--- config.mk ---
export PLATFORM = asap7
export DESIGN_NAME = ifetch_line_unit_flat
export DESIGN_NICKNAME = d
export VERILOG_FILES = /design/src/rtl/ifetch_line_unit_pkg.sv /design/src/rtl/ifetch_line_unit_if.sv /design/src/rtl/ifetch_line_unit_line_buf.sv /design/src/rtl/ifetch_line_unit.sv /design/src/flat_wrapper.sv
export SDC_FILE = /design/constraint.sdc
export NUM_CORES = 1
export LEC_CHECK = 0
export BUFFER_PORTS_ARGS = -buffer_cell BUFx2_ASAP7_75t_R
export CAP_MARGIN = 30
export CORE_ASPECT_RATIO = 1.2
export CORE_MARGIN = 2
export CORE_UTILIZATION = 35
export CORNER = BC
export CTS_CLUSTER_SIZE = 10
export DETAILED_ROUTE_END_ITERATION = 16
export GPL_ROUTABILITY_DRIVEN = 0
export HOLD_SLACK_MARGIN = 5.0
export SLEW_MARGIN = 20
export SYNTH_ARGS = -nofsm -noshare
export SYNTH_HDL_FRONTEND = slang
export SYNTH_SLANG_ARGS = --single-unit
--- constraint.sdc ---
# times in ps, capacitances in fF
create_clock -name clk_i -period 340 [get_ports clk_i]
set_input_delay 51 -clock clk_i [delete_from_list [all_inputs] [get_ports clk_i]]
set_output_delay 51 -clock clk_i [all_outputs]
set_load 5 [all_outputs]
--- src/rtl/ifetch_line_unit_pkg.sv ---
// Shared constants and types for the single-line instruction fetch unit.
`default_nettype none

package ifetch_pkg;

  localparam int LINE_WORDS = 4;
  localparam int LINE_W     = 32 * LINE_WORDS;
  localparam int WORD_LSB   = 2;
  localparam int TAG_LSB    = 4;

  typedef enum logic [0:0] {
    IDLE = 1'b0,
    WAIT = 1'b1
  } state_t;

  localparam logic [31:0] NOP = 32'b0;

endpackage

`default_nettype wire

--- src/rtl/ifetch_line_unit_if.sv ---
// Line-refill bus between the fetch unit (master) and instruction memory (slave).
`default_nettype none

interface ifetch_line_unit_if #(
  parameter int ADDR_W = 32,
  parameter int LINE_W = 128
);

  logic              mem_req_o;
  logic [ADDR_W-1:0] mem_addr_o;
  logic              mem_ack_i;
  logic [LINE_W-1:0] mem_data_i;

  modport master (
    output mem_req_o,
    output mem_addr_o,
    input  mem_ack_i,
    input  mem_data_i
  );

  modport slave (
    input  mem_req_o,
    input  mem_addr_o,
    output mem_ack_i,
    output mem_data_i
  );

endinterface

`default_nettype wire

--- src/rtl/ifetch_line_unit_line_buf.sv ---
// One-entry line store: valid/tag/data registers, hit compare and word select.
`default_nettype none

module ifetch_line_buf
  import ifetch_pkg::*;
#(
  parameter int TAG_W   = 28,
  parameter int IDX_W   = 2,
  parameter int WORD_W  = 32,
  parameter int N_WORDS = 4
) (
  input  wire logic                            clk_i,
  input  wire logic                            rst_i,
  input  wire logic                            i_inv,
  input  wire logic                            i_install,
  input  wire logic [TAG_W-1:0]                i_tag,
  input  wire logic [N_WORDS-1:0][WORD_W-1:0]  i_line,
  input  wire logic [TAG_W-1:0]                i_lookup_tag,
  input  wire logic [IDX_W-1:0]                i_word,
  output logic                                 o_hit,
  output logic [WORD_W-1:0]                    o_word
);

  logic                           r_valid;
  logic [TAG_W-1:0]               r_tag;
  logic [N_WORDS-1:0][WORD_W-1:0] r_line;

  // Invalidate wins over install so a flush on the fill edge discards the line.
  always_ff @(posedge clk_i or negedge rst_i) begin
    if (!rst_i) begin
      r_valid <= 1'b0;
      r_tag   <= '0;
      r_line  <= '0;
    end else if (i_inv) begin
      r_valid <= 1'b0;
    end else if (i_install) begin
      r_valid <= 1'b1;
      r_tag   <= i_tag;
      r_line  <= i_line;
    end
  end

  assign o_hit  = r_valid && (r_tag == i_lookup_tag);
  assign o_word = r_line[i_word];

endmodule

`default_nettype wire

--- src/rtl/ifetch_line_unit.sv ---
// IF-stage fetch front end: single-cycle hits from one line, req/ack refill on miss.
`default_nettype none

module ifetch_line_unit
  import ifetch_pkg::*;
#(
  parameter int ADDR_W     = 32,
  parameter int WORD_W     = 32,
  parameter int LINE_WORDS = ifetch_pkg::LINE_WORDS
) (
  input  wire logic              clk_i,
  input  wire logic              rst_i,
  input  wire logic              start_i,
  input  wire logic [ADDR_W-1:0] pc_i,
  input  wire logic              flush_i,
  output logic [WORD_W-1:0]      instr_o,
  output logic                   ready_o,
  ifetch_line_unit_if.master     mem
);

  localparam int IDX_W = TAG_LSB - WORD_LSB;
  localparam int TAG_W = ADDR_W - TAG_LSB;

  state_t            r_state;
  logic              r_drop;
  logic              r_req;
  logic [ADDR_W-1:0] r_addr;

  logic [TAG_W-1:0]  w_tag;
  logic [IDX_W-1:0]  w_word;
  logic              w_buf_hit;
  logic [WORD_W-1:0] w_buf_word;
  logic              w_hit;
  logic              w_install;
  logic              w_unused_offset;

  assign w_tag           = pc_i[ADDR_W-1:TAG_LSB];
  assign w_word          = pc_i[TAG_LSB-1:WORD_LSB];
  assign w_unused_offset = ^pc_i[WORD_LSB-1:0];

  // A line returning after a flush (earlier in WAIT or on this edge) is never kept.
  assign w_install = (r_state == WAIT) && mem.mem_ack_i && !r_drop && !flush_i;

  ifetch_line_buf #(
    .TAG_W   (TAG_W),
    .IDX_W   (IDX_W),
    .WORD_W  (WORD_W),
    .N_WORDS (LINE_WORDS)
  ) u_line_buf (
    .clk_i        (clk_i),
    .rst_i        (rst_i),
    .i_inv        (flush_i),
    .i_install    (w_install),
    .i_tag        (r_addr[ADDR_W-1:TAG_LSB]),
    .i_line       (mem.mem_data_i),
    .i_lookup_tag (w_tag),
    .i_word       (w_word),
    .o_hit        (w_buf_hit),
    .o_word       (w_buf_word)
  );

  assign w_hit   = start_i && !flush_i && (r_state == IDLE) && w_buf_hit;
  assign ready_o = w_hit;
  assign instr_o = w_hit ? w_buf_word : WORD_W'(NOP);

  assign mem.mem_req_o  = r_req;
  assign mem.mem_addr_o = r_addr;

  // Once issued, a request is held until its ack regardless of pc/start/flush.
  always_ff @(posedge clk_i or negedge rst_i) begin
    if (!rst_i) begin
      r_state <= IDLE;
      r_drop  <= 1'b0;
      r_req   <= 1'b0;
      r_addr  <= '0;
    end else begin
      case (r_state)
        IDLE: begin
          if (start_i && !flush_i && !w_buf_hit) begin
            r_req   <= 1'b1;
            r_addr  <= {w_tag, {TAG_LSB{1'b0}}};
            r_state <= WAIT;
          end
        end
        WAIT: begin
          if (flush_i) begin
            r_drop <= 1'b1;
          end
          if (mem.mem_ack_i) begin
            r_req   <= 1'b0;
            r_drop  <= 1'b0;
            r_state <= IDLE;
          end
        end
        default: r_state <= IDLE;
      endcase
    end
  end

endmodule

`default_nettype wire

--- src/flat_wrapper.sv ---
// flat-port wrapper written by rule: the top's interface ports become plain ports
module ifetch_line_unit_flat import ifetch_pkg::*;
#(
  parameter int ADDR_W     = 32,
  parameter int WORD_W     = 32,
  parameter int LINE_WORDS = ifetch_pkg::LINE_WORDS
)
  (clk_i, rst_i, start_i, pc_i, flush_i, instr_o, ready_o, mem_mem_req_o, mem_mem_addr_o, mem_mem_ack_i, mem_mem_data_i);
  ifetch_line_unit_if #(.ADDR_W(ADDR_W)) mem_i ();
  input  wire logic clk_i;
  input  wire logic rst_i;
  input  wire logic start_i;
  input  wire logic [ADDR_W-1:0] pc_i;
  input  wire logic flush_i;
  output logic [WORD_W-1:0] instr_o;
  output logic ready_o;
  output wire logic [$bits(mem_i.mem_req_o)-1:0] mem_mem_req_o;
  output wire logic [$bits(mem_i.mem_addr_o)-1:0] mem_mem_addr_o;
  input wire logic [$bits(mem_i.mem_ack_i)-1:0] mem_mem_ack_i;
  input wire logic [$bits(mem_i.mem_data_i)-1:0] mem_mem_data_i;
  assign mem_mem_req_o = mem_i.mem_req_o;
  assign mem_mem_addr_o = mem_i.mem_addr_o;
  assign mem_i.mem_ack_i = mem_mem_ack_i;
  assign mem_i.mem_data_i = mem_mem_data_i;
  ifetch_line_unit #(.ADDR_W(ADDR_W), .WORD_W(WORD_W), .LINE_WORDS(LINE_WORDS)) u_core (.clk_i(clk_i), .rst_i(rst_i), .start_i(start_i), .pc_i(pc_i), .flush_i(flush_i), .instr_o(instr_o), .ready_o(ready_o), .mem(mem_i));
endmodule
# Yosys cells after proc, flatten, opt, wreduce, memory -nomap -nowiden
# Cells that the tools add are included.
# op_classes
n_eq_ne	3
n_reduce_logical	17
bitwise_logic	2
muxes	13
magnitude_cmp	1
# ops
cell	n
32-bit binary-select mux with 2-bit select	1
32-bit two-way mux	2
28-bit equality test	1
1-bit logical AND	8
1-bit two-way mux	8
2-bit AND reduction	4
2-bit != test (second input constant)	2
1-bit one-hot mux with 2 select lines	2
2-bit nonzero test	2
1-bit zero test	3
2-bit by 3-bit less-than comparator with 1-bit output (second input constant)	1
1-bit NOT	2
# word_totals
in_bits	165
reg_bits	188
wordCells	46
out_inout_bits	66

# Longest topological paths before layout
# Gate-level depths: netlist of the first run.
# depth
word_depth	6
depth_mapped	7
ltp_nobuf	5

# By module
# A second synthesis of the first run with hierarchy kept.
# unflattened
cells_unflattened	972
hier_area_um2	140.799
# by_module_without_submodules
module	seq_area_each_um2	instances	cells_per_inst	area_per_inst_um2
ifetch_line_buf	59.516	1	792	115.678
ifetch_line_unit	11.751	1	180	25.121

# Worst setup path after synthesis of the first run
# Ideal clock, no wire load.
# synth_path
kind	input port to output port
start	input port pc_i[22]
end	output port instr_o[17]
path_buffers	1
t_required_ps	289.0
slack_ps	80.9
t_arrival_ps	208.1
cell_stages	6
path_cell_list	XOR2x2 > AND4x1 > AND4x1 > AND5x1 > BUFx2 > OA211x2
# synth_between
elab_chain_cells	4
# synth_lines
element	line_no	rtl
start: declaration	flat_wrapper.sv:13	input wire logic [ADDR_W-1:0] pc_i;
28-bit equality test	ifetch_line_unit_line_buf.sv:43	assign o_hit = r_valid && (r_tag == i_lookup_tag);
1-bit logical AND	ifetch_line_unit_line_buf.sv:43	
1-bit logical AND	ifetch_line_unit.sv:62	assign w_hit = start_i && !flush_i && (r_state == IDLE) && w_buf_hit;
32-bit two-way mux	ifetch_line_unit.sv:64	assign instr_o = w_hit ? w_buf_word : WORD_W'(NOP);
end: declaration	flat_wrapper.sv:15	output logic [WORD_W-1:0] instr_o;
# Every way passes these cells.

# Final worst setup path of the first run
# layout_path
start	register u_core.u_line_buf.r_tag[18]
end	output port instr_o[15]
# layout_between
elab_chain_cells	4
# layout_lines
element	line_no	rtl
start: declaration	ifetch_line_unit_line_buf.sv:25	logic [TAG_W-1:0] r_tag;
start signal: assignment	ifetch_line_unit_line_buf.sv:38	r_tag <= i_tag;
28-bit equality test	ifetch_line_unit_line_buf.sv:43	
1-bit logical AND	ifetch_line_unit_line_buf.sv:43	
1-bit logical AND	ifetch_line_unit.sv:62	
32-bit two-way mux	ifetch_line_unit.sv:64	
# Every way passes these cells.

==> impl_summary.log, run 1 <==
[metrics] outcome: complete, no violations
[metrics] sinks on the clock net: 188
[metrics] most frequent cell after synthesis: DFFASRHQNx1_ASAP7_75t_R
[metrics] setup repair after global routing missed its margin: yes
[metrics] Final Hold Vio Count: 0
[metrics] residual DRC count: 0
[metrics] startpoint-to-endpoint class of the critical path: reg -> out
[metrics] die span in y: 26.0 um
[metrics] cell repeated most along the worst path: AND4x1_ASAP7_75t_R
[metrics] share of flip-flops with an asynchronous set or reset after synthesis: 100%
[metrics] number of core rows: 80
[metrics] Bufs and invs on worst path: 2
[metrics] Bufs on Longest Clock Path: 2
[metrics] largest net degree at the start of global routing: 73
[metrics] worst hold path type: in -> reg
[metrics] via count: 10,612
[metrics] overall die area: 580 um^2
[metrics] final worst slack: 2.84 ps
[metrics] number of synthesis warnings: 1
[metrics] final number of max-transition violations: 0
[metrics] total leakage power: 95.0 nW
[metrics] Total Negative Setup Slacks: 0 ps
[metrics] stages on the worst setup path: 7
[metrics] maximum clock rate: 2.97 GHz
[metrics] minimum setup slack among reg-to-reg paths: 66 ps
[metrics] Max rail drop VDD: 5830 uV
[metrics] wire per inst: 2.46 um
[metrics] final instance count without filler cells: 1,611
[metrics] cell at the slowest stage of the critical path: DFFASRHQNx1_ASAP7_75t_R
[metrics] floorplan die width: 22.3 um
[metrics] io pins: 231
[metrics] CTS Root Cell: BUFx8_ASAP7_75t_R
[metrics] dominant combinational cell family by area after synthesis: compound AO/OA/AOI/OAI gates
[metrics] maximum net fanout on the critical path: 9
[metrics] final setup violating endpoints: 0
[metrics] instance count after placement with tap cells included: 1,487
[metrics] share of layout cells above drive strength 1: 41.1%
[metrics] slew margin rel.: 36.2%
[metrics] Post-synth top flop: DFFASRHQNx1_ASAP7_75t_R
[metrics] Critical path destination: instr_o[15]
[metrics] critical path launch point type: flop
[metrics] dominant cell type by area after synthesis: DFFASRHQNx1_ASAP7_75t_R
[metrics] #FFs+latches synth: 188
[metrics] Worst Setup SP: u_core.u_line_buf.r_tag[18]
[metrics] First-pass DRT Iterations: 4
[metrics] clock edge transition at the registers on the reported setup and hold paths: 11 ps
[metrics] Detail Route M4 WL: 410 um
[metrics] final critical-path share of the clock period: 99.2%
[metrics] cell family with the largest share of critical-path delay: simple AND/OR/NAND/NOR gates
[metrics] area delta synth->final: 31.0%
[metrics] endpoint kind of the worst setup timing path: primary output
[metrics] largest cells by area after synthesis: DFFASRHQNx1_ASAP7_75t_R 51%, OA211x2_ASAP7_75t_R 8.2%, AO21x1_ASAP7_75t_R 8.1%, NAND2x1_ASAP7_75t_R 7.7%, AND2x2_ASAP7_75t_R 4.2%
[metrics] M3 wire len: 1910 um
[metrics] clock period minus worst slack: 337 ps
[metrics] worst-margin pin slew: 204 ps
[metrics] number of DRC markers after the initial detailed-route iteration: 329
[metrics] antenna fix cells: 0
[metrics] number of unique standard cell types used by synthesis: 33
[metrics] portion of the post-synthesis area used by sequential elements: 50.6%
[metrics] first-pass GRT wire length: 5840 um
[metrics] count of nets left with antenna violations after detail routing: 0
[metrics] area share of fa/ha/maj cells after synthesis: 0%
[metrics] Routed WL: 3960 um
[metrics] commonest cells in the netlist: 188 x DFFASRHQNx1_ASAP7_75t_R, 130 x AO21x1_ASAP7_75t_R, 124 x NAND2x1_ASAP7_75t_R
[metrics] initial cell density of the core: 35.8%
[metrics] Placement Setup Slack: 35.9 ps
[metrics] post-synthesis share of cell area spent on and, or, nand and nor gates: 18.0%
[metrics] power density over the cells: 19,600 nW/um^2
[metrics] number of standard cells after synthesis: 958
[metrics] netlist area before placement: 141 um^2
[metrics] fraction of the mapped netlist area in compound gates: 22.6%
[metrics] Layout Utilization: 46.8%
[metrics] Data arrival, critical path: 286 ps
[metrics] number of nets in the layout: 1,605
[metrics] Data required, critical path: 289 ps
[metrics] vias in the first global route: 9,749
[metrics] xor-xnor portion of the synthesized cell area: 1.60%
[metrics] clock latency at the later pin of the worst-skew pair: 62 ps
[metrics] total clock buffers created by CTS: 17
[metrics] series of cell instances along the critical path: XOR2x2 > AND4x1 > AND4x1 > AND5x2 > BUFx6f > OA211x2 > BUFx3
[metrics] M2 routed wirelength after detailed routing: 1460 um
[metrics] worst clock skew: 5.28 ps
[metrics] # Max-Cap Violations: 0
[metrics] depth of the CTS H-tree: 4
[metrics] FF-to-FF path depth: 7
[metrics] terminus of the critical flop-to-flop path: u_core.mem.mem_addr_o[26]
[metrics] critical path's largest stage delay: 46 ps
[metrics] GR Overflow Total: 0
[metrics] number of buffer cells added on primary ports: 224
[metrics] startpoint of the worst register-to-register path: u_core.u_line_buf.r_tag[9]
[metrics] CTS tree: done
[metrics] Std-Cell Core Area: 394 um^2
[metrics] Synth top area share: 50.6%
[metrics] number of vias per cell after detailed routing: 6.59
[metrics] GRT Resource Usage Total: 8.09%
[metrics] Final HPWL DP: 2970 um
[metrics] Avg Cell Area, Syn: 0.147 um^2
## final cells by class
| cell class | count | area (um^2) |
|---|---|---|
| tap | 160 | 4.67 |
| inverter | 101 | 4.42 |
| timing repair buffer | 346 | 28.9 |
| tie | 192 | 8.40 |
| sequential | 188 | 71.3 |
| fill | 2078 | 210 |
| clock buffer | 23 | 6.33 |
| multi-input combinational | 594 | 59.8 |
| clock inverter | 7 | 0.846 |
## power by group
group          internal, mW  total (mW)  switching (mW)
Combinational         0.638        1.15           0.514
Sequential             1.31        1.57           0.252
Clock                 0.542       0.893           0.352
## worst min-delay path: cells and delay by family
kind,cells,cell delay [ps]
buf+inv,1,12
compound gates,1,7
simple gates,1,10
## sequential cells by signal, summed over array words and instances, names as in the netlist
| signal | cells |
|---|---|
| u_core.u_line_buf.r_tag | 28 |
| u_core.mem.mem_req_o | 1 |
| u_core.r_state | 1 |
| u_core.mem.mem_addr_o | 28 |
| u_core.r_drop | 1 |
| u_core.u_line_buf.r_valid | 1 |
| u_core.u_line_buf.r_line | 128 |
## layer usage
layer | vias to the layer above | GRT usage (%) | share of wire (%)
M7 | - | 0 | 0
M6 | 0 | 0 | 0
M5 | 0 | 2.99 | 4.6
M4 | 119 | 3.73 | 10
M3 | 568 | 16.3 | 48
M2 | 5975 | 16.6 | 37
M1 | 3950 | - | -
## what timing repair did
item | 4_1_cts | 5_1_grt
setup endpoints to repair | 33 | 33
endpoints found under the hold margin | 82 | 1
hold buffers | 82 | 1
gates cloned | 0 | 3
pin swaps | 0 | 2
resized for setup | 85 | 19
setup buffers | 3 | 5
## cell families (layout without fill, tap and decap cells)
kind of cell,count (synthesis),in the layout
buf+inv,174,477
simple gates,281,281
other cells,2,192
compound gates,299,299
flops,188,188
xor+xnor,14,14
## how the worst min path moves through the flow
stage                         startpoint                        end  slack [ps]  cells past startpoint
4_1_cts                         pc_i[17]  u_core.mem.mem_addr_o[17]           5                      3
2_1_floorplan                      rst_i  u_core.mem.mem_addr_o[10]          34                      0
5_1_grt                         pc_i[24]  u_core.mem.mem_addr_o[24]           6                      3
6_report                        pc_i[24]  u_core.mem.mem_addr_o[24]           8                      3
3_3_place_gp   u_core.mem.mem_addr_o[19]  u_core.mem.mem_addr_o[19]          38                      1
3_5_place_dp   u_core.mem.mem_addr_o[17]  u_core.mem.mem_addr_o[17]          39                      1
## per-stage QoR
stage | cell area [um^2] | hold slack, ps | power [mW]
CTS | 183 | 5.08 | 3.62
floorplan | 149 | 34.1 | 2.47
finish | 185 | 8.20 | 3.61
detailed placement | 168 | 38.7 | 2.69
global route | 185 | 5.58 | 3.73
global placement | 168 | 38.4 | 2.67
## cell usage in the layout, fill, tap and decap left out, drive strengths merged, types with 30 or more instances in the layout
cell type and instances:
BUF 369, DFFASRHQN 188, TIEHI 188, AO21 130
NAND2 124, INV 107, OA211 99, NOR2 68
AND2 68, OA21 30
Note: power is estimated with default switching activity, not from simulation.
==> inputs of run 2 (changes only) <==
CAP_MARGIN = 20   (was 30)
RECOVER_POWER = 100   (was default)
==> impl_summary.log, run 2 (synthesis results as in run 1) <==
[metrics] outcome: complete, no violations (unchanged)
[metrics] Bufs on Longest Clock Path: 2 (unchanged)
[metrics] clock latency at the later pin of the worst-skew pair: 62 ps (about the same)
[metrics] first-pass GRT wire length: 5840 um (unchanged)
[metrics] clock edge transition at the registers on the reported setup and hold paths: 11 ps (about the same)
[metrics] worst hold margin: 8.14 ps (was 8.20 ps)
[metrics] power density over the cells: 19,600 nW/um^2 (about the same)
[metrics] die span in y: 26.0 um (unchanged)
[metrics] origin of the worst min-delay path: pc_i[24] (unchanged)
[metrics] startpoint-to-endpoint class of the critical path: reg -> out (unchanged)
[metrics] worst hold path type: in -> reg (unchanged)
[metrics] critical path's largest stage delay: 46 ps (about the same)
[metrics] series of cell instances along the critical path: XOR2x2 > AND4x1 > AND4x1 > AND5x2 > BUFx6f > OA211x2 > BUFx3 (unchanged)
[metrics] Filler Cell Count: 2,086 (was 2,078)
[metrics] hold path depth: 3 (unchanged)
[metrics] terminus of the critical flop-to-flop path: u_core.mem.mem_addr_o[21] (was u_core.mem.mem_addr_o[26])
[metrics] CTS tree: done (unchanged)
[metrics] number of nets in the layout: 1,605 (unchanged)
[metrics] count of nets left with antenna violations after detail routing: 0 (unchanged)
[metrics] internal power of the cells: 2.49 mW (about the same)
[metrics] final critical-path share of the clock period: 99.4% (was 99.2%)
[metrics] io pins: 231 (unchanged)
[metrics] overall die area: 580 um^2 (unchanged)
[metrics] Data arrival, critical path: 287 ps (was 286 ps)
[metrics] Max rail drop VDD: 5830 uV (about the same)
[metrics] Std-Cell Core Area: 394 um^2 (unchanged)
[metrics] maximum clock rate: 2.96 GHz (was 2.97 GHz)
[metrics] clock period minus worst slack: 338 ps (was 337 ps)
[metrics] Final Cell Area: 184 um^2 (was 185 um^2)
[metrics] depth of the CTS H-tree: 4 (unchanged)
[metrics] number of core rows: 80 (unchanged)
[metrics] residual DRC count: 0 (unchanged)
[metrics] floorplan die width: 22.3 um (unchanged)
[metrics] final setup violating endpoints: 0 (unchanged)
[metrics] cell at the slowest stage of the critical path: DFFASRHQNx1_ASAP7_75t_R (unchanged)
[metrics] GR Overflow Total: 0 (unchanged)
[metrics] via count: 10,640 (was 10,612)
[metrics] number of buffer cells added on primary ports: 224 (unchanged)
[metrics] most common cell after layout, fill and taps aside: BUFx2_ASAP7_75t_R (unchanged)
[metrics] overall power consumption: 3.61 mW (about the same)
[metrics] Final HPWL DP: 2970 um (unchanged)
[metrics] largest net degree at the start of global routing: 73 (unchanged)
[metrics] # Max-Cap Violations: 0 (unchanged)
[metrics] startpoint of the worst register-to-register path: u_core.u_line_buf.r_tag[9] (unchanged)
[metrics] area of the multi-input gates: 59.7 um^2 (was 59.8 um^2)
[metrics] total leakage power: 93.6 nW (was 95.0 nW)
[metrics] Final Hold Vio Count: 0 (unchanged)
[metrics] number of DRC markers after the initial detailed-route iteration: 299 (was 329)
[metrics] worst clock skew: 5.29 ps (was 5.28 ps)
[metrics] maximum net fanout on the critical path: 9 (unchanged)
[metrics] Sequential cell area: 71.3 um^2 (unchanged)
[metrics] total clock buffers created by CTS: 17 (unchanged)
[metrics] number of vias per cell after detailed routing: 6.60 (was 6.59)
[metrics] sinks on the clock net: 188 (unchanged)
[metrics] slew margin rel.: 9.41% (was 36.2%)
[metrics] flip-flop count of the largest register, all copies and words added: 128 (unchanged)
[metrics] cell repeated most along the worst path: AND4x1_ASAP7_75t_R (unchanged)
[metrics] Routed WL: 3960 um (about the same)
[metrics] final number of max-transition violations: 0 (unchanged)
[metrics] share of layout cells above drive strength 1: 41.0% (was 41.1%)
[metrics] endpoint kind of the worst setup timing path: primary output (unchanged)
[metrics] part of the power in the clock network: 24.8% (was 24.7%)
[metrics] FF-to-FF path depth: 7 (unchanged)
[metrics] NetSw: 1.12 mW (about the same)
[metrics] Detail Route M4 WL: 415 um (was 410 um)
[metrics] Net Sw Frac: 31.0% (was 30.9%)
[metrics] fraction of power consumed by combinational cells: 31.8% (was 31.9%)
[metrics] CTS Root Cell: BUFx8_ASAP7_75t_R (unchanged)
[metrics] area delta synth->final: 30.4% (was 31.0%)
[metrics] M3 wire len: 1920 um (was 1910 um)
[metrics] wire per inst: 2.46 um (about the same)
[metrics] share of power burned in registers: 43.4% (about the same)
[metrics] final instance count without filler cells: 1,611 (unchanged)
[metrics] antenna fix cells: 0 (unchanged)
[metrics] M2 routed wirelength after detailed routing: 1450 um (was 1460 um)
[metrics] Worst Hold End: u_core.mem.mem_addr_o[24] (unchanged)
[metrics] critical path launch point type: flop (unchanged)
[metrics] instance count after placement with tap cells included: 1,487 (unchanged)
[metrics] minimum setup slack among reg-to-reg paths: 27 ps (was 66 ps)
[metrics] worst-margin pin slew: 290 ps (was 204 ps)
[metrics] setup repair after global routing missed its margin: yes (unchanged)
[metrics] First-pass DRT Iterations: 4 (unchanged)
[metrics] vias in the first global route: 9,749 (unchanged)
[metrics] initial cell density of the core: 35.8% (unchanged)
[metrics] Data required, critical path: 289 ps (about the same)
[metrics] Top reg by flops: u_core.u_line_buf.r_line (unchanged)
[metrics] Area after DPL: 168 um^2 (unchanged)
[metrics] GRT Resource Usage Total: 8.09% (unchanged)
[metrics] most used cells in the layout excluding fill and tap cells: 294 x BUFx2_ASAP7_75t_R, 188 x DFFASRHQNx1_ASAP7_75t_R, 188 x TIEHIx1_ASAP7_75t_R (was 274 x BUFx2_ASAP7_75t_R, 188 x DFFASRHQNx1_ASAP7_75t_R, 188 x TIEHIx1_ASAP7_75t_R)
==> run 2: changes by cell type in the layout (fill, tap and decap cells not counted) <==
cell                before  now
OR4x2_ASAP7_75t_R        1    0
BUFx3_ASAP7_75t_R       29   17
NOR3x2_ASAP7_75t_R       1    0
BUFx6f_ASAP7_75t_R      44   37
NOR3x1_ASAP7_75t_R       1    2
BUFx2_ASAP7_75t_R      274  294
BUFx4_ASAP7_75t_R        1    0
OR4x1_ASAP7_75t_R        0    1
==> run 2: routing by layer <==
metal	track usage (%)	part of all wire, %	vias up
M7	0	0	-
M3	16.3	48	578
M6	0	0	0
M2	16.6	37	5997
M4	3.73	10	114
M1	-	-	3951
M5	2.99	4.6	0
==> run 2: critical path: cells and delay by family, from the launching register on <==
kind	cells	cell delay (ps)
compound gates	1	23
simple gates	3	88
buf+inv	2	36
flops	1	46
xor+xnor	1	28
==> run 2: repair_timing <==
action                                 4_1_cts  5_1_grt
cloned                                       0        3
setup buffers                                3        5
endpoints found under the hold margin       82        1
resized for setup                           85       19
hold buffers                                82        1
pin swaps                                    0        2
setup endpoints to repair                   33       33
==> run 2: cell type report <==
class                           count  share of cell area [%]
Tap cell                          160                    2.54
Inverter                          101                    2.40
Clock buffer                       23                    3.44
Tie cell                          192                    4.57
Multi-Input combinational cell    594                    32.5
Timing Repair Buffer              346                    15.3
Clock inverter                      7                   0.460
Sequential cell                   188                    38.8
==> run 2: power by group through the flow <==
stage	Clock (mW)	Sequential, mW	Combinational (mW)
after floorplan	0	1.56	0.915
after global placement	0	1.58	1.09
after detailed placement	0	1.59	1.10
after CTS	0.907	1.57	1.14
after global routing	0.931	1.59	1.21
final	0.893	1.57	1.15
==> run 2: worst max path at each step <==
stage | end | from | depth (start not counted) | slack, ps
after global placement | instr_o[31] | pc_i[22] | 8 | 36
after CTS | instr_o[15] | u_core.u_line_buf.r_tag[12] | 7 | -3
after global routing | instr_o[15] | u_core.u_line_buf.r_tag[12] | 7 | -6
after floorplan | instr_o[17] | pc_i[22] | 6 | 81
after detailed placement | instr_o[15] | pc_i[22] | 8 | 36
final | instr_o[15] | u_core.u_line_buf.r_tag[18] | 7 | 2
==> run 2: stage by stage <==
step	TNS [ps]	worst slack, ps	utilization (%)
floorplan	0	80.9	-
global placement	0	36.2	42.6
detailed placement	0	35.9	42.6
CTS	-7.78	-2.85	46.5
global route	-112	-6.11	46.6
finish	0	2.10	46.6
==> inputs of run 3 (changes only) <==
CORE_UTILIZATION = 60   (was 35)
PLACE_DENSITY = 0.87   (was default)
==> impl_summary.log, run 3 (synthesis results as in run 1) <==
[metrics] outcome: finished with violations (was complete, no violations)
[metrics] failing checks: slew limit, setup timing
[metrics] terminus of the critical flop-to-flop path: u_core.u_line_buf.r_line[70] (was u_core.mem.mem_addr_o[21])
[metrics] number of nets in the layout: 1,608 (was 1,605)
[metrics] number of vias per cell after detailed routing: 6.98 (was 6.60)
[metrics] Data required, critical path: 289 ps (about the same)
[metrics] maximum net fanout on the critical path: 8 (was 9)
[metrics] worst-margin pin slew: 324 ps (was 290 ps)
[metrics] first-pass GRT wire length: 5520 um (was 5840 um)
[metrics] residual DRC count: 0 (unchanged)
[metrics] flip-flop count of the largest register, all copies and words added: 128 (unchanged)
[metrics] Top reg by flops: u_core.u_line_buf.r_line (unchanged)
[metrics] clock edge transition at the registers on the reported setup and hold paths: 15 ps (was 11 ps)
[metrics] cell at the slowest stage of the critical path: DFFASRHQNx1_ASAP7_75t_R (unchanged)
[metrics] CTS Root Cell: BUFx4_ASAP7_75t_R (was BUFx8_ASAP7_75t_R)
[metrics] endpoint kind of the worst setup timing path: primary output (unchanged)
[metrics] wire per inst: 2.39 um (was 2.46 um)
[metrics] number of buffer cells added on primary ports: 224 (unchanged)
[metrics] number of DRC markers after the initial detailed-route iteration: 278 (was 299)
[metrics] # Max-Cap Violations: 0 (unchanged)
[metrics] total leakage power: 92.3 nW (was 93.6 nW)
[metrics] maximum clock rate: 2.93 GHz (was 2.96 GHz)
[metrics] Filler Cell Count: 1,024 (was 2,086)
[metrics] Final Hold Vio Count: 0 (unchanged)
[metrics] overall power consumption: 3.45 mW (was 3.61 mW)
[metrics] Bufs and invs on worst path: 2 (unchanged)
[metrics] CTS tree: done (unchanged)
[metrics] most used cells in the layout excluding fill and tap cells: 297 x BUFx2_ASAP7_75t_R, 188 x DFFASRHQNx1_ASAP7_75t_R, 188 x TIEHIx1_ASAP7_75t_R (was 294 x BUFx2_ASAP7_75t_R, 188 x DFFASRHQNx1_ASAP7_75t_R, 188 x TIEHIx1_ASAP7_75t_R)
[metrics] Final HPWL DP: 2670 um (was 2970 um)
[metrics] count of nets left with antenna violations after detail routing: 0 (unchanged)
[metrics] series of cell instances along the critical path: XOR2x2 > AND4x1 > AND4x1 > AND5x2 > BUFx6f > OA211x2 > BUFx6f (was XOR2x2 > AND4x1 > AND4x1 > AND5x2 > BUFx6f > OA211x2 > BUFx3)
[metrics] startpoint of the worst register-to-register path: u_core.r_state (was u_core.u_line_buf.r_tag[9])
[metrics] final number of max-transition violations: 12 (was 0)
[metrics] sinks on the clock net: 188 (unchanged)
[metrics] antenna fix cells: 0 (unchanged)
[metrics] critical path's largest stage delay: 47 ps (was 46 ps)
[metrics] minimum setup slack among reg-to-reg paths: 11 ps (was 27 ps)
[metrics] via count: 11,002 (was 10,640)
[metrics] floorplan die width: 18.0 um (was 22.3 um)
[metrics] stages on the worst setup path: 7 (unchanged)
[metrics] Area after DPL: 166 um^2 (was 168 um^2)
[metrics] setup repair after global routing missed its margin: yes (unchanged)
[metrics] worst clock skew: 4.49 ps (was 5.29 ps)
[metrics] FF-to-FF path depth: 7 (unchanged)
[metrics] overall die area: 374 um^2 (was 580 um^2)
[metrics] slew margin rel.: -1.33% (was 9.41%)
[metrics] most common cell after layout, fill and taps aside: BUFx2_ASAP7_75t_R (unchanged)
[metrics] First-pass DRT Iterations: 4 (unchanged)
[metrics] final worst slack: -1.43 ps (was 2.10 ps)
[metrics] cell family with the largest share of critical-path delay: simple AND/OR/NAND/NOR gates (unchanged)
[metrics] worst hold path type: in -> reg (unchanged)
[metrics] number of core rows: 61 (was 80)
[metrics] Data arrival, critical path: 290 ps (was 287 ps)
[metrics] Routed WL: 3770 um (was 3960 um)
[metrics] final critical-path share of the clock period: 100% (was 99.4%)
[metrics] origin of the worst min-delay path: pc_i[30] (was pc_i[24])
[metrics] Final Cell Area: 181 um^2 (was 184 um^2)
[metrics] Bufs on Longest Clock Path: 2 (unchanged)
[metrics] die span in y: 20.8 um (was 26.0 um)
[metrics] Std-Cell Core Area: 229 um^2 (was 394 um^2)
[metrics] power density over the cells: 19,000 nW/um^2 (was 19,600 nW/um^2)
[metrics] hold path depth: 3 (unchanged)
[metrics] GRT Resource Usage Total: 11.7% (was 8.09%)
[metrics] total clock buffers created by CTS: 17 (unchanged)
[metrics] largest net degree at the start of global routing: 88 (was 73)
[metrics] io pins: 231 (unchanged)
[metrics] GR Overflow Total: 0 (unchanged)
[metrics] critical path launch point type: flop (unchanged)
[metrics] final setup violating endpoints: 9 (was 0)
[metrics] vias in the first global route: 10,081 (was 9,749)
[metrics] share of layout cells above drive strength 1: 41.3% (was 41.0%)
[metrics] Worst Hold End: u_core.mem.mem_addr_o[30] (was u_core.mem.mem_addr_o[24])
[metrics] Max rail drop VDD: 8040 uV (was 5830 uV)
[metrics] depth of the CTS H-tree: 4 (unchanged)
[metrics] initial cell density of the core: 61.4% (was 35.8%)
[metrics] clock period minus worst slack: 341 ps (was 338 ps)
[metrics] clock latency at the later pin of the worst-skew pair: 64 ps (was 62 ps)
[metrics] startpoint-to-endpoint class of the critical path: reg -> out (unchanged)
[metrics] area delta synth->final: 28.6% (was 30.4%)
[run 3: cell count changes in the layout (fill, tap and decap cells not counted), sizes merged]
cell,change
CKINVDC,-1
BUF,+5
[run 3: timing repair]
| item | CTS | global route |
|---|---|---|
| hold endpoints to repair | 81 | 32 |
| hold buffers | 81 | 8 |
| setup buffers | 4 | 5 |
| endpoints found under the setup margin | 33 | 33 |
| pin swaps | 1 | 4 |
| gates cloned | 3 | 0 |
| resized for setup | 27 | 85 |
[run 3: stage by stage]
step / hold slack (ps) / worst slack [ps] / utilization, % / std cells / setup TNS [ps]
after floorplan: 34.1 / 80.9 / - / 1148 / 0
after global placement: 38.4 / 39.8 / 72.5 / 1444 / 0
after detailed placement: 38.7 / 38.6 / 72.5 / 1444 / 0
after CTS: 5.12 / -0.447 / 77.9 / 1563 / -0.915
after global routing: 5.42 / -6.86 / 79.0 / 1577 / -157
final: 6.05 / -1.43 / 79.0 / 1577 / -5.66
[run 3: per-layer routing]
metal / track usage (%) / routed length, um / vias to the layer above
M7: 0 / 0 / -
M6: 0 / 0 / 0
M5: 4.72 / 236 / 2
M4: 5.18 / 578 / 166
M3: 24.4 / 1910 / 995
M2: 23.0 / 1050 / 5882
M1: - / - / 3957
[run 3: worst max path at each step]
| stage | endpoint | slack [ps] | startpoint |
|---|---|---|---|
| 2_1_floorplan | instr_o[17] | 81 | pc_i[22] |
| 3_3_place_gp | instr_o[16] | 40 | pc_i[22] |
| 3_5_place_dp | instr_o[13] | 39 | pc_i[22] |
| 4_1_cts | instr_o[14] | -0.4 | u_core.u_line_buf.r_tag[14] |
| 5_1_grt | instr_o[24] | -7 | u_core.u_line_buf.r_tag[12] |
| 6_report | instr_o[24] | -1 | u_core.u_line_buf.r_tag[12] |
[run 3: report_power, final]
part	switching, mW	total (mW)	leakage [nW]	internal, mW
Clock	0.310	0.706	4.88	0.395
Combinational	0.532	1.17	65.7	0.642
Sequential	0.259	1.57	21.8	1.31
Total	1.10	3.45	92.3	2.35
[run 3: layout make-up]
class	count	area, um^2	share of cell area, %
clock inverter	6	0.569	0.314
tap	122	3.56	1.96
sequential	188	71.3	39.3
multi-input combinational	594	59.7	32.9
inverter	101	4.42	2.44
tie	192	8.40	4.63
clock buffer	25	4.74	2.61
timing repair buffer	349	28.7	15.8
[run 3: worst reg2reg max path: stages (launching register included)]
cell and delay [ps]:
DFFASRHQNx1_ASAP7_75t_R 49, INVx1_ASAP7_75t_R 13, AND2x2_ASAP7_75t_R 20, AND3x2_ASAP7_75t_R 76, BUFx2_ASAP7_75t_R 86, BUFx2_ASAP7_75t_R 47
NOR2x1_ASAP7_75t_R 15, AO21x1_ASAP7_75t_R 18
